File: src/rtl/md_pkg.sv
// Shared encodings for the multiply/divide unit: md_op opcodes and FSM states.
package md_pkg;

   typedef enum logic [2:0] {
      MD_MULT  = 3'd0,
      MD_MULTU = 3'd1,
      MD_DIV   = 3'd2,
      MD_DIVU  = 3'd3,
      MD_MTHI  = 3'd4,
      MD_MTLO  = 3'd5
   } md_op_e;

   typedef enum logic [1:0] {
      S_IDLE = 2'd0,
      S_MUL  = 2'd1,
      S_DIV  = 2'd2
   } md_state_e;

endpackage

File: src/rtl/md_div_core.sv
// W-bit unsigned restoring divider, one quotient bit per iterate cycle.
// quo_next/rem_next expose the result of the current step so the caller can capture it on the last edge.
module md_div_core #(
   parameter int W = 32
) (
   input  logic         clk,
   input  logic         reset_n,
   input  logic         start,
   input  logic         iterate,
   input  logic [W-1:0] dividend,
   input  logic [W-1:0] divisor,
   output logic [W-1:0] quo_next,
   output logic [W-1:0] rem_next
);

   logic [W-1:0] quo;
   logic [W-1:0] rem;
   logic [W-1:0] dvs;
   logic [W:0]   shifted;
   logic [W:0]   diff;
   logic         fits;

   // Remainder stays below the divisor, so bit W of the difference is a clean borrow flag.
   always_comb begin
      shifted  = {rem, quo[W-1]};
      diff     = shifted - {1'b0, dvs};
      fits     = ~diff[W];
      rem_next = fits ? diff[W-1:0] : shifted[W-1:0];
      quo_next = {quo[W-2:0], fits};
   end

   always_ff @(posedge clk) begin
      if (!reset_n) begin
         quo <= '0;
         rem <= '0;
         dvs <= '0;
      end else if (start) begin
         quo <= dividend;
         rem <= '0;
         dvs <= divisor;
      end else if (iterate) begin
         quo <= quo_next;
         rem <= rem_next;
      end
   end

endmodule

File: src/rtl/alu_md_unit.sv
// Iterative multiply/divide unit writing HI/LO; shift-add multiplier here, restoring divider in md_div_core.
// Handshake: start is taken only while busy=0; done pulses for one cycle as HI/LO take the result; flush while busy drops the op.
module alu_md_unit
   import md_pkg::*;
#(
   parameter int W       = 32,
   parameter int MUL_LAT = W,
   parameter int DIV_LAT = W
) (
   input  logic         clk,
   input  logic         reset_n,
   input  logic         start,
   input  logic [2:0]   md_op,
   input  logic [W-1:0] a,
   input  logic [W-1:0] b,
   input  logic         flush,
   output logic         busy,
   output logic         done,
   output logic [W-1:0] hi,
   output logic [W-1:0] lo
);

   localparam int CW = $clog2(W) + 1;
   localparam logic [CW-1:0] MUL_LOAD = CW'(MUL_LAT - 1);
   localparam logic [CW-1:0] DIV_LOAD = CW'(DIV_LAT - 1);

   md_state_e      state;
   logic [CW-1:0]  cnt;
   logic [W-1:0]   mcand;
   logic [2*W-1:0] prod;
   logic           res_neg;
   logic           rem_neg;
   logic           div_zero;
   logic [W-1:0]   a_q;

   logic           signed_op;
   logic           a_neg;
   logic           b_neg;
   logic [W-1:0]   a_mag;
   logic [W-1:0]   b_mag;
   logic           div_start;
   logic [W:0]     mul_sum;
   logic [2*W-1:0] prod_next;
   logic [2*W-1:0] mul_res;
   logic [W-1:0]   quo_next;
   logic [W-1:0]   rem_next;
   logic [W-1:0]   quo_res;
   logic [W-1:0]   rem_res;

   // Both datapaths work on magnitudes; signs are latched at issue and applied on the final edge.
   always_comb begin
      signed_op = (md_op == MD_MULT) || (md_op == MD_DIV);
      a_neg     = signed_op & a[W-1];
      b_neg     = signed_op & b[W-1];
      a_mag     = a_neg ? -a : a;
      b_mag     = b_neg ? -b : b;
      div_start = (state == S_IDLE) && start && !flush &&
                  ((md_op == MD_DIV) || (md_op == MD_DIVU));

      mul_sum   = {1'b0, prod[2*W-1:W]} + (prod[0] ? {1'b0, mcand} : {(W+1){1'b0}});
      prod_next = {mul_sum, prod[W-1:1]};
      mul_res   = res_neg ? -prod_next : prod_next;

      quo_res   = div_zero ? {W{1'b1}} : (res_neg ? -quo_next : quo_next);
      rem_res   = div_zero ? a_q : (rem_neg ? -rem_next : rem_next);
   end

   md_div_core #(.W(W)) u_div (
      .clk      (clk),
      .reset_n  (reset_n),
      .start    (div_start),
      .iterate  (state == S_DIV),
      .dividend (a_mag),
      .divisor  (b_mag),
      .quo_next (quo_next),
      .rem_next (rem_next)
   );

   always_ff @(posedge clk) begin
      if (!reset_n) begin
         state    <= S_IDLE;
         cnt      <= '0;
         busy     <= 1'b0;
         done     <= 1'b0;
         hi       <= '0;
         lo       <= '0;
         mcand    <= '0;
         prod     <= '0;
         res_neg  <= 1'b0;
         rem_neg  <= 1'b0;
         div_zero <= 1'b0;
         a_q      <= '0;
      end else begin
         done <= 1'b0;
         case (state)
            S_IDLE: begin
               if (start && !flush) begin
                  case (md_op)
                     MD_MULT, MD_MULTU: begin
                        state   <= S_MUL;
                        busy    <= 1'b1;
                        cnt     <= MUL_LOAD;
                        mcand   <= a_mag;
                        prod    <= {{W{1'b0}}, b_mag};
                        res_neg <= a_neg ^ b_neg;
                     end
                     MD_DIV, MD_DIVU: begin
                        state    <= S_DIV;
                        busy     <= 1'b1;
                        cnt      <= DIV_LOAD;
                        res_neg  <= a_neg ^ b_neg;
                        rem_neg  <= a_neg;
                        div_zero <= (b == '0);
                        a_q      <= a;
                     end
                     MD_MTHI: hi <= a;
                     MD_MTLO: lo <= a;
                     default: ;
                  endcase
               end
            end
            S_MUL: begin
               if (flush) begin
                  state <= S_IDLE;
                  busy  <= 1'b0;
               end else begin
                  prod <= prod_next;
                  if (cnt == '0) begin
                     {hi, lo} <= mul_res;
                     state    <= S_IDLE;
                     busy     <= 1'b0;
                     done     <= 1'b1;
                  end else begin
                     cnt <= cnt - 1'b1;
                  end
               end
            end
            S_DIV: begin
               if (flush) begin
                  state <= S_IDLE;
                  busy  <= 1'b0;
               end else if (cnt == '0) begin
                  hi    <= rem_res;
                  lo    <= quo_res;
                  state <= S_IDLE;
                  busy  <= 1'b0;
                  done  <= 1'b1;
               end else begin
                  cnt <= cnt - 1'b1;
               end
            end
            default: begin
               state <= S_IDLE;
               busy  <= 1'b0;
            end
         endcase
      end
   end

endmodule

File: config.mk
export PLATFORM = asap7
export DESIGN_NAME = alu_md_unit
export DESIGN_NICKNAME = d
export VERILOG_FILES = /design/src/rtl/md_pkg.sv /design/src/rtl/md_div_core.sv /design/src/rtl/alu_md_unit.sv
export SDC_FILE = /design/constraint.sdc
export NUM_CORES = 1
export LEC_CHECK = 0
export BUFFER_PORTS_ARGS = -buffer_cell BUFx2_ASAP7_75t_R
export CAP_MARGIN = 10
export CORE_MARGIN = 1.5
export CORE_UTILIZATION = 43
export CORNER = WC
export DETAILED_ROUTE_END_ITERATION = 16
export GPL_TIMING_DRIVEN = 0
export PLACE_DENSITY = 0.7
export SYNTH_ARGS = -nofsm -noshare
export SYNTH_HDL_FRONTEND = slang
export SYNTH_SLANG_ARGS = --single-unit
File: constraint.sdc
# times in ps, capacitances in fF
create_clock -name clk -period 1105 [get_ports clk]
set_input_delay 221 -clock clk [delete_from_list [all_inputs] [get_ports clk]]
set_output_delay 221 -clock clk [all_outputs]
set_load 3 [all_outputs]
==> results.py, run 1 <==
metrics = {
    "finish": {
        "antenna_cells": 0,
        "most-common-layout-cells": "BUFx2 (519), DFFHQNx1 (301), AO21x1 (261)",
        "drive_gt1_share_pct": 49.2,
        "final_common_cell": "BUFx2",
        "nFillCells": 4757,
        "multi_input_area_sq_um": 260,
        "final_nets": 3403,
        "syn_to_final_growth_pct": 7.30,
        "seqCellArea_sq_um": 87.8,
    },
    "timing": {
        "hold_slack_ps": 92.3,
        "hold_viol": 0,
        "setup_violations": 0,
        "worstMarginPinSlew_ps": 199,
        "worst_clock_skew_ps": 17.4,
        "fin_crit_ps": 1082,
        "maxSlewHeadroom_pct": 37.8,
        "fmax_mhz": 924,
        "finalCritPeriodShare_pct": 97.9,
        "tns_ps": 0,
        "finalMaxSlewViolations": 0,
    },
    "global_route": {
        "grt_pass1_vias": 26300,
        "grt_max_degree": 21,
        "use_m2_pct": 30.2,
        "grt_first_pass_wirelength_mm": 17.0,
        "gr-max-usage-layer": "M2",
        "use_m3_pct": 26.0,
        "gr-usage-m4_pct": 4.76,
        "grt-ovfl-total": 0,
        "grtUsageTotal_pct": 13.0,
    },
    "outcome": {
        "status": "finished, final reports clean",
    },
    "critical_path": {
        "critPathCaptureType": "flip-flop",
        "cp-start-kind": "flip-flop",
        "worstPathRequired_ps": 1227,
        "cpLargestDelayFamily": "compound AO/OA/AOI/OAI gates",
        "max_stage_delay_ps": 117,
        "worst_ep_arrival_time_ps": 1204,
        "cp_max_fo": 10,
        "worst-setup-path-type": "reg -> reg",
        "crit_buf_inv": 3,
        "reg2reg_slack_ps": 23,
        "slowest_stage": "DFFHQNx1",
        "path_cells": "AND2x2 -> FAx1 -> MAJx2 -> OA21x2 -> OA211x2 -> OAI21x1 -> NAND2x1 -> AO21x1 -> BUFx2 -> BUFx3 -> AOI21x1 -> AOI22x1 -> AND5x1 -> AO31x2 -> XOR2x2 -> OA211x2 -> OR4x1 -> OA211x2 -> BUFx2",
        "cpMostUsedCell": "OA211x2",
    },
    "clocking": {
        "clk_latency_ps": 139,
        "cts.sinks": 301,
        "cts-buffers-inserted": 21,
        "cts_tree": "done",
        "cts_buffer_depth": 3,
        "cts.clk_slew.worst_paths_ps": 24,
        "cts_root_buffer": "BUFx8",
        "cts_max_level": 1,
    },
    "logic_synthesis": {
        "syn_area_sq_um": 384,
        "yosys.area_share.adder_pct": 1.41,
        "netlist.area_leader.share_pct": 22.9,
        "synth-xor-area-share_pct": 12.6,
        "avgSynthCellArea_sq_um": 0.121,
        "synth.distinct_cells": 44,
        "yosysSeqAreaShare_pct": 22.9,
        "synth_compound_area_share_pct": 31.9,
        "synth_warnings": 1,
        "synth-async-reset-ratio_pct": 0,
        "synth_fp_nets": 3236,
        "ys.flop_type": "DFFHQNx1",
        "synth_simple_gate_area_share_pct": 21.8,
        "syn_inst": 3163,
        "synth_comb_area_leader": "compound AO/OA/AOI/OAI gates",
        "synth_seq_cells": 301,
        "synth_area_leaders": "DFFHQNx1 (23%), OA211x2 (7.7%), XNOR2x2 (7.6%)",
        "synth_top_area_cell": "DFFHQNx1",
    },
    "power": {
        "ir_drop_uv": 1240,
        "leakage_nw": 6050,
        "p_int_uw": 513,
        "seqPwrFrac_pct": 35.2,
        "p_per_area_mw_per_mm2": 1890,
        "power_uw": 778,
        "switching_share_pct": 33.2,
        "switchingPower_uw": 258,
        "pwr-share-clk_pct": 28.1,
        "comb_power_share_pct": 36.7,
    },
    "drt": {
        "first_iter_violations": 904,
        "ant_nets": 0,
        "first_pass_iters": 7,
        "vias": 32200,
        "via_per_inst": 8.89,
        "routed_wl_mm": 12.3,
        "post_drt_wl_per_cell_um": 3.40,
        "drc_errors": 0,
    },
    "min_path": {
        "hold_class": "reg -> reg",
    },
    "die": {
        "die_width_um": 32.9,
        "core-area_sq_um": 887,
        "die_h_um": 32.9,
        "fp-row-count": 110,
        "start_util_pct": 43.3,
        "dieArea_sq_mm": 0.00108,
        "ioPinCount": 137,
    },
    "placed_design": {
        "io_buffers": 132,
        "dp_hpwl_mm": 9.80,
        "gp_congestion": 0.659,
    },
    "flow_run": {
        "cap_violations": 0,
    },
}
power groups by stage:
stage / combinational [mW] / sequential (mW) / clock [mW]
2_1_floorplan: 0.229 / 0.281 / 0
3_3_place_gp: 0.277 / 0.282 / 0
3_5_place_dp: 0.277 / 0.282 / 0
4_1_cts: 0.280 / 0.274 / 0.219
5_1_grt: 0.292 / 0.274 / 0.226
6_report: 0.285 / 0.274 / 0.218
area by class of cell:
class,count,area share (%)
well taps,276,1.95
multi-input cells,2293,63.2
clock inverters,6,0.124
repair buffers,147,2.62
clock buffers,32,1.92
inverters,185,1.97
flip-flops and latches,301,21.3
plain buffers,381,6.90
final timing paths:
path,end,start,depth (start not counted)
max reg2reg,hi[14],u_div.quo[31],19
max,hi[14],u_div.quo[31],19
min reg2reg,cnt[5],cnt[5],1
min,cnt[5],cnt[5],1
per-layer routing:
metal / vias up / wire length (um)
M7: - / 2
M6: 2 / 63
M5: 29 / 387
M2: 17700 / 4320
M1: 11400 / -
M4: 317 / 1810
M3: 2759 / 5720
flip-flops by register name (all words and copies together), names as in the netlist:
name       count
u_div.dvs     32
u_div.rem     32
u_div.quo     32
hi            32
mcand         32
prod          64
done           1
a_q           32
state          2
res_neg        1
cnt            6
div_zero       1
lo            32
rem_neg        1
busy           1
Yosys cell counts (all sizes together), types with 4 or more instances:
library cell,number
AND2,220
AND3,123
AND4,52
AND5,20
AO21,264
AO211,12
AO22,30
AO221,70
AO31,17
AO32,29
AOI21,42
AOI211,32
AOI22,5
AOI221,14
BUF,384
DFFHQN,301
INV,185
MAJ,38
NAND2,231
NAND3,13
NOR2,104
NOR3,9
OA21,165
OA211,255
OA22,4
OA31,8
OAI21,32
OAI22,56
OR2,45
OR3,74
OR4,15
OR5,9
XNOR2,183
XOR2,119
kinds of logic after synthesis:
kind of cell               after synthesis
AOI/OAI and AO/OA                     1036
xor gates and xnor gates               302
DFF                                    301
buffers and inverters                  569
adders and majority gates               40
and+or+nand+nor                        915
what timing repair did:
action                                  4_1_cts  5_1_grt
setup buffers                                13        2
endpoints found under the setup margin       13       17
hold buffers                                  0        0
pin swaps                                    10        1
resized for setup                            13        2
stage by stage:
stage                     utilization (%)  std cells  setup slack (ps)  cell area, sq um
after detailed placement             45.4       3571              -108               402
after floorplan                         -       3163              6.44               385
final                                46.5       3621              22.8               412
after global routing                 46.5       3621             -4.14               412
after CTS                            46.5       3620              4.77               412
after global placement               45.4       3571              -107               402
No activity file was read; power rests on OpenSTA's default activity.
==> run 2: changes to the inputs <==
--- a/config.mk
+++ b/config.mk
@@ -6,7 +6,6 @@
 export NUM_CORES = 1
 export LEC_CHECK = 0
 export BUFFER_PORTS_ARGS = -buffer_cell BUFx2_ASAP7_75t_R
-export CAP_MARGIN = 10
 export CORE_MARGIN = 1.5
 export CORE_UTILIZATION = 43
 export CORNER = WC
==> constraint.sdc (replaced) <==
# times in ps, capacitances in fF
create_clock -name clk -period 900 [get_ports clk]
set_input_delay 180 -clock clk [delete_from_list [all_inputs] [get_ports clk]]
set_output_delay 180 -clock clk [all_outputs]
set_load 3 [all_outputs]
==> results.py, run 2 (same netlist as run 1, synthesis figures left out) <==
metrics = {
    "drt": {
        "first_pass_iters": 5,
        "wl_m4_mm": 1.95,
        "m2Wirelength_mm": 4.33,
        "routed_wl_mm": 12.6,
        "first_iter_violations": 949,
        "m3_length_mm": 6.02,
        "drc_errors": 0,
        "via_per_inst": 8.77,
        "ant_nets": 0,
        "vias": 32900,
        "post_drt_wl_per_cell_um": 3.37,
    },
    "critical_path": {
        "worst_ep_arrival_time_ps": 1125,
        "cp-start-kind": "flip-flop",
        "worstPathRequired_ps": 1023,
        "r2r_start": "prod[0]",
        "r2r_cells": 21,
        "max_stage_delay_ps": 81,
        "slowest_stage": "DFFHQNx1",
        "cp_max_fo": 4,
        "cpLargestDelayFamily": "simple AND/OR/NAND/NOR gates",
        "path_cells": "BUFx6f -> BUFx12f -> OR3x1 -> INVx2 -> FAx1 -> BUFx3 -> XNOR2x2 -> XNOR2x2 -> AND3x1 -> AND2x2 -> AND4x2 -> AND4x1 -> AND4x2 -> AND5x2 -> AND4x1 -> AND2x2 -> AO21x1 -> XNOR2x2 -> AO221x1 -> AO21x1 -> OA21x2",
        "reg2reg_slack_ps": -103,
        "critPathCaptureType": "flip-flop",
        "crit_buf_inv": 4,
        "cpMostUsedCell": "XNOR2x2",
        "worst-setup-path-type": "reg -> reg",
        "reg2reg_to": "hi[30]",
    },
    "timing": {
        "setup_violations": 35,
        "fmax_mhz": 997,
        "fin_crit_ps": 1003,
        "finalMaxSlewViolations": 0,
        "worst_clock_skew_ps": 15.0,
        "hold_viol": 0,
        "finalCritPeriodShare_pct": 111,
        "worstMarginPinSlew_ps": 190,
        "rsz0062_at_grt": "yes",
        "maxSlewHeadroom_pct": 40.6,
        "tns_ps": -1432,
        "setup_slack_ps": -103,
    },
    "finish": {
        "seqCellArea_sq_um": 87.8,
        "final_nets": 3538,
        "top_register": "prod",
        "most-common-layout-cells": "BUFx2 (569), DFFHQNx1 (297), AO21x1 (260)",
        "drive_gt1_share_pct": 52.3,
        "multi_input_area_sq_um": 263,
        "antenna_cells": 0,
        "largest_register_ffs": 64,
        "stdcell_count": 3754,
        "nFillCells": 4557,
        "final_common_cell": "BUFx2",
        "syn_to_final_growth_pct": 12.1,
    },
    "placed_design": {
        "dp_cells": 3571,
        "gp_congestion": 0.663,
        "io_buffers": 132,
        "pre_cts_ws_ps": -281,
        "dp_hpwl_mm": 9.87,
    },
    "min_path": {
        "min_to": "cnt[5]",
        "worstHoldPathCells": 1,
        "hp-start": "cnt[5]",
        "hold_class": "reg -> reg",
    },
    "flow_run": {
        "cap_violations": 0,
    },
    "clocking": {
        "cts.sinks": 301,
        "cts_root_buffer": "BUFx8",
        "cts_tree": "done",
        "cts-buffers-inserted": 20,
        "clk_latency_ps": 137,
        "ctsHoldBuffers": 0,
        "cts_max_level": 1,
        "cts_buffer_depth": 3,
        "cts.clk_slew.worst_paths_ps": 25,
    },
    "global_route": {
        "grt_pass1_vias": 27100,
        "grt_max_degree": 23,
        "grtUsageTotal_pct": 13.4,
        "grt-ovfl-total": 0,
        "grt_first_pass_wirelength_mm": 17.5,
    },
    "power": {
        "p_int_uw": 695,
        "pwr-share-clk_pct": 29.0,
        "switching_share_pct": 32.5,
        "p_per_area_mw_per_mm2": 2420,
        "leakage_nw": 6460,
        "ir_drop_uv": 1360,
        "seqPwrFrac_pct": 32.3,
        "switchingPower_uw": 338,
        "comb_power_share_pct": 38.7,
        "power_mw": 1.04,
    },
    "outcome": {
        "failed_checks": "negative setup slack",
        "status": "finished with violations",
    },
    "die": {
        "die_width_um": 32.9,
        "fp-row-count": 110,
        "ioPinCount": 137,
        "dieArea_sq_mm": 0.00108,
        "die_h_um": 32.9,
        "start_util_pct": 43.3,
        "core-area_sq_um": 887,
    },
}
[run 2: area by class of cell]
class	instances	share of cell area (%)
repair buffers	305	5.85
flip-flops and latches	301	20.4
clock inverters	5	0.274
well taps	276	1.87
clock buffers	30	2.12
inverters	185	1.91
multi-input cells	2293	61.0
plain buffers	359	6.53
[run 2: how the worst max path moves through the flow]
stage,start,end,slack [ps],cells after the start
after floorplan,prod[0],hi[29],-173,24
after global placement,prod[0],hi[29],-282,24
after detailed placement,prod[0],hi[29],-281,24
after CTS,prod[0],hi[30],-98,21
after global routing,prod[0],hi[30],-118,21
final,prod[0],hi[30],-103,21
[run 2: routing by layer]
metal	GRT usage, %	vias up	share of wire, %
M1	-	11700	-
M2	30.6	17900	34
M3	27.2	2990	48
M4	5.15	296	15
M5	2.11	17	2.7
M6	0	0	0.095
M7	0	-	0
[run 2: worst reg2reg max path, stage delays in order, from the launching register on]
cell and delay (ps):
DFFHQNx1 81, BUFx6f 32, BUFx12f 26, OR3x1 32, INVx2 17, FAx1 60
BUFx3 47, XNOR2x2 53, XNOR2x2 46, AND3x1 40, AND2x2 33, AND4x2 59
AND4x1 54, AND4x2 62, AND5x2 53, AND4x1 48, AND2x2 34, AO21x1 30
XNOR2x2 57, AO221x1 51, AO21x1 37, OA21x2 36
[run 2: through the flow]
step	util, %	instance area (sq um)	hold slack [ps]
after floorplan	-	386	86.1
after global placement	45.5	404	89.6
after detailed placement	45.5	404	92.4
after CTS	48.1	427	92.9
after global routing	48.5	430	97.0
final	48.5	430	93.3
[run 2: repair_timing]
action / in CTS / in global routing
gates cloned: 4 / 0
resized for setup: 103 / 32
setup buffers: 129 / 41
pin swaps: 109 / 85
endpoints found under the setup margin: 80 / 54
[run 2: power by group through the flow]
stage	Sequential [mW]	Clock, mW	Combinational, mW
after floorplan	0.344	0	0.286
after global placement	0.346	0	0.345
after detailed placement	0.346	0	0.346
after CTS	0.336	0.300	0.385
after global routing	0.336	0.310	0.411
final	0.336	0.302	0.402
